--- src/rtl/single_port_ram_ctrl.sv ---
// single_port_ram_ctrl
// Request/response front end for a single-port synchronous RAM whose read
// data (Q) appears the cycle after the address is presented. Reads take two
// cycles from accept to response beat, writes complete in the accept cycle.
//
// Build option: define SINGLE_PORT_RAM_CTRL_WRITE_ACK_EN to make every
// accepted write return a response beat one cycle later carrying the written
// data. Without it, writes produce no response beat.
module single_port_ram_ctrl #(
  parameter int DATA_WIDTH = 8,
  parameter int ADDR_WIDTH = 4
) (
  input  logic                  CLK,
  input  logic                  RST,
  // request channel
  input  logic                  req_valid,
  output logic                  req_ready,
  input  logic                  req_we,
  input  logic [ADDR_WIDTH-1:0] req_addr,
  input  logic [DATA_WIDTH-1:0] req_data,
  // response channel
  output logic                  resp_valid,
  input  logic                  resp_ready,
  output logic [DATA_WIDTH-1:0] resp_data,
  // RAM side
  output logic [ADDR_WIDTH-1:0] ram_addr,
  output logic [DATA_WIDTH-1:0] ram_d,
  output logic                  ram_we,
  input  logic [DATA_WIDTH-1:0] ram_q
);

  // IDLE: nothing outstanding; RD: RAM is producing Q for the accepted read;
  // RESP: a response beat is being offered.
  typedef enum logic [1:0] {
    IDLE = 2'd0,
    RD   = 2'd1,
    RESP = 2'd2
  } state_t;

  state_t                state;
  logic [ADDR_WIDTH-1:0] addr_q;   // last accepted address, keeps the RAM read port steady
  logic                  accept;

  // Handshake and RAM drive; a new request may enter when idle or when the
  // current response beat is being consumed. Reset blocks all acceptance so no
  // write can leak into the RAM while the controller is being cleared.
  always_comb begin
    // NOTE: every output of a combinational block gets a default first, so no
    // path leaves it unassigned and no latch is inferred.
    req_ready = 1'b0;
    accept    = 1'b0;
    ram_addr  = addr_q;
    ram_we    = 1'b0;
    ram_d     = req_data;
    if (!RST) begin
      req_ready = (state == IDLE) || ((state == RESP) && resp_ready);
    end
    accept = req_valid && req_ready;
    if (accept) begin
      ram_addr = req_addr;
      ram_we   = req_we;
    end
  end

  // Controller state, held address and registered response beat.
  always_ff @(posedge CLK) begin
    // NOTE: state is updated with non-blocking assignments so every register
    // sees the pre-edge values of the others, matching flip-flop behaviour.
    if (RST) begin
      state      <= IDLE;
      resp_valid <= 1'b0;
      resp_data  <= '0;
      addr_q     <= '0;
    end else begin
      if (accept) begin
        addr_q <= req_addr;
      end

      unique case (state)
        // IDLE behaves like RESP with the beat already consumed, so both share
        // the same next-request decision.
        IDLE, RESP: begin
          if ((state == IDLE) || resp_ready) begin
            if (!accept) begin
              state      <= IDLE;
              resp_valid <= 1'b0;
            end else if (!req_we) begin
              state      <= RD;
              resp_valid <= 1'b0;
            end else begin
`ifdef SINGLE_PORT_RAM_CTRL_WRITE_ACK_EN
              state      <= RESP;
              resp_valid <= 1'b1;
              resp_data  <= req_data;
`else
              state      <= IDLE;
              resp_valid <= 1'b0;
`endif
            end
          end
        end

        // The address was registered by the RAM on the accept edge, so Q is
        // valid now and is the only point where it is sampled.
        RD: begin
          resp_data  <= ram_q;
          resp_valid <= 1'b1;
          state      <= RESP;
        end

        default: begin
          state      <= IDLE;
          resp_valid <= 1'b0;
        end
      endcase
    end
  end

endmodule
--- config.mk ---
export PLATFORM = ihp-sg13g2
export DESIGN_NAME = single_port_ram_ctrl
export DESIGN_NICKNAME = d
export VERILOG_FILES = /design/src/rtl/single_port_ram_ctrl.sv
export SDC_FILE = /design/constraint.sdc
export NUM_CORES = 1
export LEC_CHECK = 0
export BUFFER_PORTS_ARGS = -buffer_cell sg13g2_buf_1
export CAP_MARGIN = 20
export CORE_AREA = 20 20 83 86
export DETAILED_ROUTE_END_ITERATION = 6
export DIE_AREA = 0 0 103 106
export PLACE_DENSITY = 0.65
export SLEW_MARGIN = 15
export SYNTH_ARGS = -nofsm -noshare
export SYNTH_HDL_FRONTEND = slang
export SYNTH_SLANG_ARGS = --single-unit
--- constraint.sdc ---
create_clock -name CLK -period 1 [get_ports CLK]
set_input_delay 0.2 -clock CLK [delete_from_list [all_inputs] [get_ports CLK]]
set_output_delay 0.2 -clock CLK [all_outputs]
set_load 0.02 [all_outputs]
==> flow_metrics.env, run 1 <==
export IMPL_synthMostInstantiatedCell="nand2_1"
export IMPL_final_nets=154
export IMPL_syn2layout_area_growth_pct=33.1
export IMPL_ys_flop_type="dfrbpq_1"
export IMPL_fillers=244
export IMPL_drv_slew=0
export IMPL_p_int_mw=0.907
export IMPL_drv_fanout=0
export IMPL_wl_per_cell_um=21.7
export IMPL_cts_buffer_depth=2
export IMPL_violations="negative setup slack"
export IMPL_p_leak_nw=135
export IMPL_postRouteAntennaNets=0
export IMPL_die_width_um=103
export IMPL_syn_area_per_cell_um2=16.2
export IMPL_vias=632
export IMPL_regArea_um2=688
export IMPL_yosysTopAreaCell="dfrbpq_1"
export IMPL_wl_metal3_mm=1.00
export IMPL_fin_area_um2=1710
export IMPL_postCtsHoldBufs=0
export IMPL_ys_seq_elements=14
export IMPL_clk_pin_slew_ps=70
export IMPL_start_util_pct=33.9
export IMPL_hold_violations=0
export IMPL_wl_mm=2.76
export IMPL_yosysWarningCount=1
export IMPL_io_pins=48
export IMPL_path_class="reg -> out"
export IMPL_dieArea_um2=10900
export IMPL_wl_metal2_mm=1.72
export IMPL_power_total_mw=1.10
export IMPL_diodes=0
export IMPL_comb_power_share_pct=13.1
export IMPL_holdWs_ps=182
export IMPL_layout_setup_ws_ps=-81.3
export IMPL_clock_power_share_pct=15.4
export IMPL_fmax_ghz=0.925
export IMPL_drc=0
export IMPL_seq_power_share_pct=71.5
export IMPL_setup_viol=5
export IMPL_top_layer_used="Metal4"
export IMPL_drtIter0Drc=38
export IMPL_tightestPinTransition_ps=203
export IMPL_drive_gt1_share_pct=12.6
export IMPL_cts_htree_levels=1
export IMPL_fin_crit_sh_pct=108
export IMPL_hold_class="in -> reg"
export IMPL_fin_tns_setup_ps=-368
export IMPL_grt_start_max_net_pins=9
export IMPL_fp_coreArea_um2=3770
export IMPL_clock_sinks=14
export IMPL_crit_required_ps=800
export IMPL_synthTopCellsByArea="dfrbpq_1 54%, nand2_1 9.1%, a21oi_1 8.5%, mux2_1 5.7%, buf_1 5.1%"
export IMPL_synthTopCellsByCount="16 x nand2_1, 14 x dfrbpq_1, 12 x a21oi_1, 9 x buf_1"
export IMPL_taps=0
export IMPL_end_kind="output port"
export IMPL_max_cap_viol_count=0
export IMPL_yosys_area_top_type_share_pct=53.5
export IMPL_dp_hpwl_mm=2.29
export IMPL_power_switching_mw=0.188
export IMPL_postSynthCellCount=79
export IMPL_worst_setup_path_start_kind="register"
export IMPL_multi_input_area_um2=506
export IMPL_gr_usage_all_layers_pct=3.65
export IMPL_netlist_area_um2=1280
export IMPL_p_per_area_nw_per_um2=642
export IMPL_root_buffer="buf_2"
export IMPL_critPathMaxFanout=5
export IMPL_period_minus_slack_ps=1080
export IMPL_port_buffers=31
export IMPL_firstDrtPassIters=4
export IMPL_grt_setup_unrepaired="true"
export IMPL_grt_remaining_overflow=0
export IMPL_finalClockSkew_ps=1.32
export IMPL_dieHeight_um=106
export IMPL_clk_latency_ps=170
export IMPL_synth_seq_area_share_pct=53.5
export IMPL_dpl_cell_area_um2=1610
export IMPL_slew_headroom_pct=91.9
export IMPL_vias_per_cell=4.98
export IMPL_switching_share_pct=17.2
export IMPL_arrival_ps=880
export IMPL_gp_congestion=0.495
export IMPL_antenna_found_initial=0
export IMPL_first_global_vias=668
export IMPL_cts_tree="built"
export IMPL_num_rows=16
export IMPL_ir_drop_mv=4.06
export IMPL_outcome="finished with violations"
export IMPL_wl_metal4_um=43
export IMPL_grt_first_pass_wirelength_mm=4.31
export IMPL_ys_types=18
export IMPL_cts_inserted_buffers=3
## registers in the layout (all words and copies together), names as in the netlist
signal,flops
resp_data,8
addr_q,4
resp_valid,1
state,1
## path summary, 6_finish.rpt
kind	startpoint	end	slack (ps)	cells past startpoint
worst max-delay path	state[0]	ram_addr[2]	-80	5
worst min-delay path	ram_q[6]	resp_data[6]	180	3
worst max register to register	resp_valid	resp_data[4]	120	5
worst min register to register	resp_data[7]	resp_data[7]	310	2
## critical path, cell delays in order (launching register included)
cell and delay, ps:
dfrbpq_2 210, nor2_2 50, nand3_1 100, buf_8 110, mux2_1 150, buf_8 80
## through the flow
stage,instances,worst slack (ps),util (%)
6_report,127,-81.3,45.2
5_1_grt,127,-157,45.2
4_1_cts,128,-101,44.6
3_5_place_dp,123,-25.0,42.6
3_3_place_gp,123,-17.4,42.6
2_1_floorplan,92,51.6,-
## what timing repair did
action,4_1_cts,5_1_grt
setup buffers,2,0
pin swaps,2,0
gates cloned,0,0
hold endpoints to repair,0,0
endpoints found under the setup margin,6,6
resized for setup,10,2
## placed cells by master (no fill, tap or decap), types with 2 or more instances in the layout
cell and instances:
nor2b_1 3, nand2b_1 2, buf_2 7, nor2_2 2, dfrbpq_1 13, a21oi_1 12, o21ai_1 5, buf_1 34
tiehi 14, nand2_1 16, nand3_1 5, mux2_1 4, buf_8 4
## cell type report
class | count | share of cell area (%)
timing repair buffer | 42 | 22.1
multi-input combinational | 53 | 29.7
tie | 14 | 5.96
sequential | 14 | 40.3
inverter | 1 | 0.319
clock buffer | 3 | 1.60
## power groups by stage
stage	Combinational (mW)	Clock (mW)	Sequential, mW
4_1_cts	0.136	0.180	0.782
3_3_place_gp	0.122	0	0.799
3_5_place_dp	0.124	0	0.800
6_report	0.143	0.169	0.783
5_1_grt	0.159	0.202	0.781
2_1_floorplan	0.0804	0	0.806
## metal layers
| layer | global-route usage [%] | vias to the layer above |
|---|---|---|
| Metal3 | 4.58 | 14 |
| Metal2 | 10.9 | 268 |
| Metal4 | 0.138 | 0 |
| Metal1 | - | 350 |
| Metal5 | 0 | - |
## logic make-up after synthesis
family / Yosys count / share of synthesized area, %
buffers and inverters: 11 / 6.66
AND/OR/NAND/NOR: 32 / 21.5
other: 1 / 0.567
AO/OA/AOI/OAI: 17 / 12.0
multiplexers: 4 / 5.67
flip-flops: 14 / 53.5
(Power assumes the default switching activity.)
==> inputs of run 2 (changes only) <==
SETUP_SLACK_MARGIN = 0.1   (was default)
==> flow_metrics.env, run 2 (same netlist as run 1, synthesis figures left out) <==
export IMPL_vias=650
export IMPL_fp_coreArea_um2=3770
export IMPL_reg2reg_depth=4
export IMPL_top_regs="resp_data x8, addr_q x4"
export IMPL_tightestPinTransition_ps=178
export IMPL_wl_metal3_mm=1.15
export IMPL_first_global_vias=678
export IMPL_wl_metal4_um=60
export IMPL_largest_reg_flops=8
export IMPL_r2r_setup_slack_ps=160
export IMPL_end_kind="output port"
export IMPL_cts_tree="built"
export IMPL_cts_buffer_depth=2
export IMPL_worstReg2RegStart="state[0]"
export IMPL_drive_gt1_share_pct=14.8
export IMPL_grt_first_pass_wirelength_mm=4.41
export IMPL_drtIter0Drc=41
export IMPL_grt_setup_unrepaired="true"
export IMPL_port_buffers=31
export IMPL_wl_metal2_mm=1.61
export IMPL_syn2layout_area_growth_pct=32.7
export IMPL_cts_inserted_buffers=3
export IMPL_layout_common_cells="33 x buf_1, 16 x nand2_1, 14 x tiehi"
export IMPL_crit_end="ram_addr[3]"
export IMPL_hold_violations=0
export IMPL_final_common_cell="buf_1"
export IMPL_num_rows=16
export IMPL_dpl_cell_area_um2=1590
export IMPL_clk_latency_ps=180
export IMPL_critPathMaxFanout=5
export IMPL_io_pins=48
export IMPL_gr_usage_all_layers_pct=3.85
export IMPL_place_ws_ps=-4.13
export IMPL_period_minus_slack_ps=1070
export IMPL_worstPathCellList="nor2_2 > nand3_1 > buf_4 > mux2_1 > buf_8"
export IMPL_clk_pin_slew_ps=80
export IMPL_antenna_found_initial=0
export IMPL_finalClockSkew_ps=1.92
export IMPL_layout_setup_ws_ps=-71.2
export IMPL_outcome="finished with violations"
export IMPL_violations="negative setup slack"
export IMPL_root_buffer="buf_2"
export IMPL_crit_required_ps=800
export IMPL_path_class="reg -> out"
export IMPL_slew_headroom_pct=92.9
export IMPL_drv_fanout=0
export IMPL_max_cap_viol_count=0
export IMPL_worst_setup_path_start_kind="register"
export IMPL_drc=0
export IMPL_hold_class="in -> reg"
export IMPL_firstDrtPassIters=4
export IMPL_fin_crit_sh_pct=107
export IMPL_ir_drop_mv=11.8
export IMPL_dieHeight_um=106
export IMPL_drv_slew=0
export IMPL_dieArea_um2=10900
export IMPL_clock_sinks=14
export IMPL_cts_htree_levels=1
export IMPL_arrival_ps=870
export IMPL_p_leak_nw=135
export IMPL_startpoint="state[0]"
export IMPL_wl_per_cell_um=22.1
export IMPL_min_from="ram_q[7]"
export IMPL_gp_congestion=0.520
export IMPL_postRouteAntennaNets=0
export IMPL_taps=0
export IMPL_vias_per_cell=5.08
export IMPL_fillers=241
export IMPL_fmax_ghz=0.934
export IMPL_timing_rr_end="resp_data[1]"
export IMPL_p_per_area_nw_per_um2=652
export IMPL_crit_slowest_cell="dfrbpq_2"
export IMPL_grt_remaining_overflow=0
export IMPL_wl_mm=2.83
export IMPL_start_util_pct=33.9
export IMPL_slowest_delay_ps=210
export IMPL_diodes=0
export IMPL_dp_hpwl_mm=2.28
export IMPL_setup_viol=4
export IMPL_top_register="resp_data"
export IMPL_final_nets=154
export IMPL_die_width_um=103
export IMPL_grt_start_max_net_pins=9
export IMPL_fin_area_um2=1700
## run 2: worst max-delay path, delay by kind of cell, from the launching register on
| family | cells | cell delay, ps |
|---|---|---|
| flip-flops | 1 | 210 |
| AND/OR/NAND/NOR | 2 | 140 |
| buffers and inverters | 2 | 190 |
| multiplexers | 1 | 150 |
## run 2: metal layers
layer / up-vias / share of wire [%] / global-route usage (%)
Metal5: - / 0 / 0
Metal2: 282 / 57 / 10.3
Metal3: 18 / 41 / 5.66
Metal4: 0 / 2.1 / 0.138
Metal1: 350 / - / -
## run 2: final cells by class
cell class / count / area, um2 / area share [%]
Multi-Input combinational cell: 53 / 506 / 29.8
Timing Repair Buffer: 42 / 363 / 21.3
Tie cell: 14 / 102 / 5.98
Clock buffer: 4 / 34.5 / 2.03
Sequential cell: 14 / 689 / 40.6
Inverter: 1 / 5.44 / 0.320
## run 2: how the worst min path moves through the flow
stage	to	slack (ps)	depth (start not counted)
6_report	resp_data[7]	180	3
5_1_grt	resp_data[4]	160	3
4_1_cts	resp_data[7]	170	3
3_5_place_dp	resp_data[0]	290	2
3_3_place_gp	resp_data[7]	280	2
2_1_floorplan	addr_q[0]	250	1
## run 2: per-stage QoR
stage / cells / utilization, % / hold slack, ps / total power [mW] / setup TNS [ps]
global placement: 121 / 42.1 / 284 / 0.918 / 0
global route: 128 / 45.0 / 165 / 1.15 / -732
detailed placement: 121 / 42.1 / 292 / 0.921 / -4.37
CTS: 126 / 44.4 / 166 / 1.12 / -371
finish: 128 / 45.0 / 176 / 1.11 / -267
floorplan: 92 / - / 253 / 0.887 / 0
## run 2: where the power goes
| group | internal (mW) | total, mW | switching, mW |
|---|---|---|---|
| Sequential | 0.776 | 0.783 | 0.00677 |
| Combinational | 0.0652 | 0.137 | 0.0722 |
| Clock | 0.0717 | 0.188 | 0.116 |
| Total | 0.913 | 1.11 | 0.195 |
## run 2: what timing repair did
action,CTS,global route
cloned,0,0
endpoints found under the setup margin,6,18
setup buffers,1,2
resized for setup,10,4
pin swaps,2,0
hold buffers,0,0
endpoints found under the hold margin,0,0
==> inputs of run 3 (changes only) <==
CTS_BUF_LIST = sg13g2_buf_8   (was default)
==> flow_metrics.env, run 3 (same netlist as run 1, synthesis figures left out) <==
export IMPL_final_nets=152
export IMPL_dpl_cell_area_um2=1590
export IMPL_arrival_ps=800
export IMPL_period_minus_slack_ps=999
export IMPL_outcome="complete, no violations"
export IMPL_antenna_found_initial=0
export IMPL_ir_drop_mv=16.3
export IMPL_fmax_ghz=1.00
export IMPL_top_register="resp_data"
export IMPL_cts_buffer_depth=2
export IMPL_cts_inserted_buffers=3
export IMPL_wl_mm=2.80
export IMPL_hold_class="in -> reg"
export IMPL_grt_setup_unrepaired="true"
export IMPL_gr_usage_all_layers_pct=3.82
export IMPL_drv_fanout=0
export IMPL_syn2layout_area_growth_pct=34.3
export IMPL_grt_remaining_overflow=0
export IMPL_io_pins=48
export IMPL_cts_tree="built"
export IMPL_top_regs="resp_data x8, addr_q x4"
export IMPL_slowest_delay_ps=190
export IMPL_setup_viol=0
export IMPL_final_common_cell="buf_1"
export IMPL_dieArea_um2=10900
export IMPL_path_class="reg -> out"
export IMPL_vias=632
export IMPL_crit_slowest_cell="dfrbpq_2"
export IMPL_dp_hpwl_mm=2.28
export IMPL_dieHeight_um=106
export IMPL_diodes=0
export IMPL_firstDrtPassIters=4
export IMPL_layout_common_cells="31 x buf_1, 16 x nand2_1, 14 x tiehi"
export IMPL_root_buffer="buf_8"
export IMPL_drtIter0Drc=41
export IMPL_end_kind="output port"
export IMPL_num_rows=16
export IMPL_min_from="ram_q[7]"
export IMPL_drive_gt1_share_pct=14.3
export IMPL_fin_area_um2=1720
export IMPL_drc=0
export IMPL_port_buffers=31
export IMPL_fp_coreArea_um2=3770
export IMPL_first_global_vias=677
export IMPL_tightestPinTransition_ps=177
export IMPL_clk_latency_ps=130
export IMPL_start_util_pct=33.9
export IMPL_clk_pin_slew_ps=30
export IMPL_wl_per_cell_um=22.2
export IMPL_critPathMaxFanout=5
export IMPL_dp_cells=121
export IMPL_worstPathCellList="nor2_2 > nand3_1 > buf_4 > mux2_1 > buf_8"
export IMPL_p_per_area_nw_per_um2=748
export IMPL_crit_required_ps=800
export IMPL_crit_buf_inv=2
export IMPL_grt_first_pass_wirelength_mm=4.40
export IMPL_max_cap_viol_count=0
export IMPL_cts_htree_levels=1
export IMPL_critPathTopFamily="flip-flops"
export IMPL_fin_crit_sh_pct=99.9
export IMPL_startpoint="state[0]"
export IMPL_worst_setup_path_start_kind="register"
export IMPL_final_cells=126
export IMPL_vias_per_cell=5.02
export IMPL_die_width_um=103
export IMPL_grt_start_max_net_pins=9
export IMPL_hold_violations=0
export IMPL_finalClockSkew_ps=0.555
export IMPL_p_leak_nw=135
export IMPL_largest_reg_flops=8
export IMPL_taps=0
export IMPL_clock_sinks=14
export IMPL_drv_slew=0
export IMPL_fin_tns_setup_ps=0
export IMPL_worstReg2RegStart="state[0]"
export IMPL_gp_congestion=0.520
export IMPL_holdWs_ps=235
export IMPL_slew_headroom_pct=92.9
export IMPL_postRouteAntennaNets=0
run 3: area by class of cell:
type,count,area [um2]
clock inverter,1,5.44
tie,14,102
inverter,1,5.44
clock buffer,3,70.8
sequential,14,689
fill,236,2050
multi-input combinational,53,506
timing repair buffer,40,341
run 3: worst paths after layout:
| check | end | cells past startpoint | slack (ps) |
|---|---|---|---|
| hold reg to reg | resp_data[0] | 2 | 290 |
| setup reg to reg | resp_data[1] | 4 | 180 |
| setup / recovery | ram_addr[3] | 5 | 1 |
| hold / removal | resp_data[7] | 3 | 240 |
run 3: report_power, final:
part	switching [mW]	internal, mW
Sequential	0.00679	0.787
Clock	0.134	0.225
Combinational	0.0716	0.0635
run 3: repair_timing:
item                       in CTS  in global routing
setup endpoints to repair       6                 16
pin swaps                       2                  0
gates resized for setup         7                  5
hold buffers                    0                  0
setup buffers                   1                  0
run 3: worst reg2reg max path: cells and delay by family, from the launching register on:
| kind | cells | stage delay, ps |
|---|---|---|
| AND/OR/NAND/NOR | 2 | 310 |
| flip-flops | 1 | 190 |
| buffers and inverters | 1 | 110 |
| AO/OA/AOI/OAI | 1 | 70 |
run 3: metrics by stage:
stage	util (%)	setup WS [ps]	power, mW
global placement	42.1	11.4	0.918
CTS	45.0	-14.8	1.30
global route	45.6	-69.7	1.33
finish	45.6	1.45	1.29
detailed placement	42.1	-4.13	0.921
floorplan	-	104	0.887
run 3: per-layer routing:
| metal | global-route usage, % | wire [um] | vias up | part of all wire, % |
|---|---|---|---|---|
| Metal1 | - | - | 347 | - |
| Metal2 | 10.3 | 1620 | 269 | 58 |
| Metal3 | 5.56 | 1130 | 16 | 40 |
| Metal4 | 0.138 | 50 | 0 | 1.8 |
| Metal5 | 0 | 0 | - | 0 |
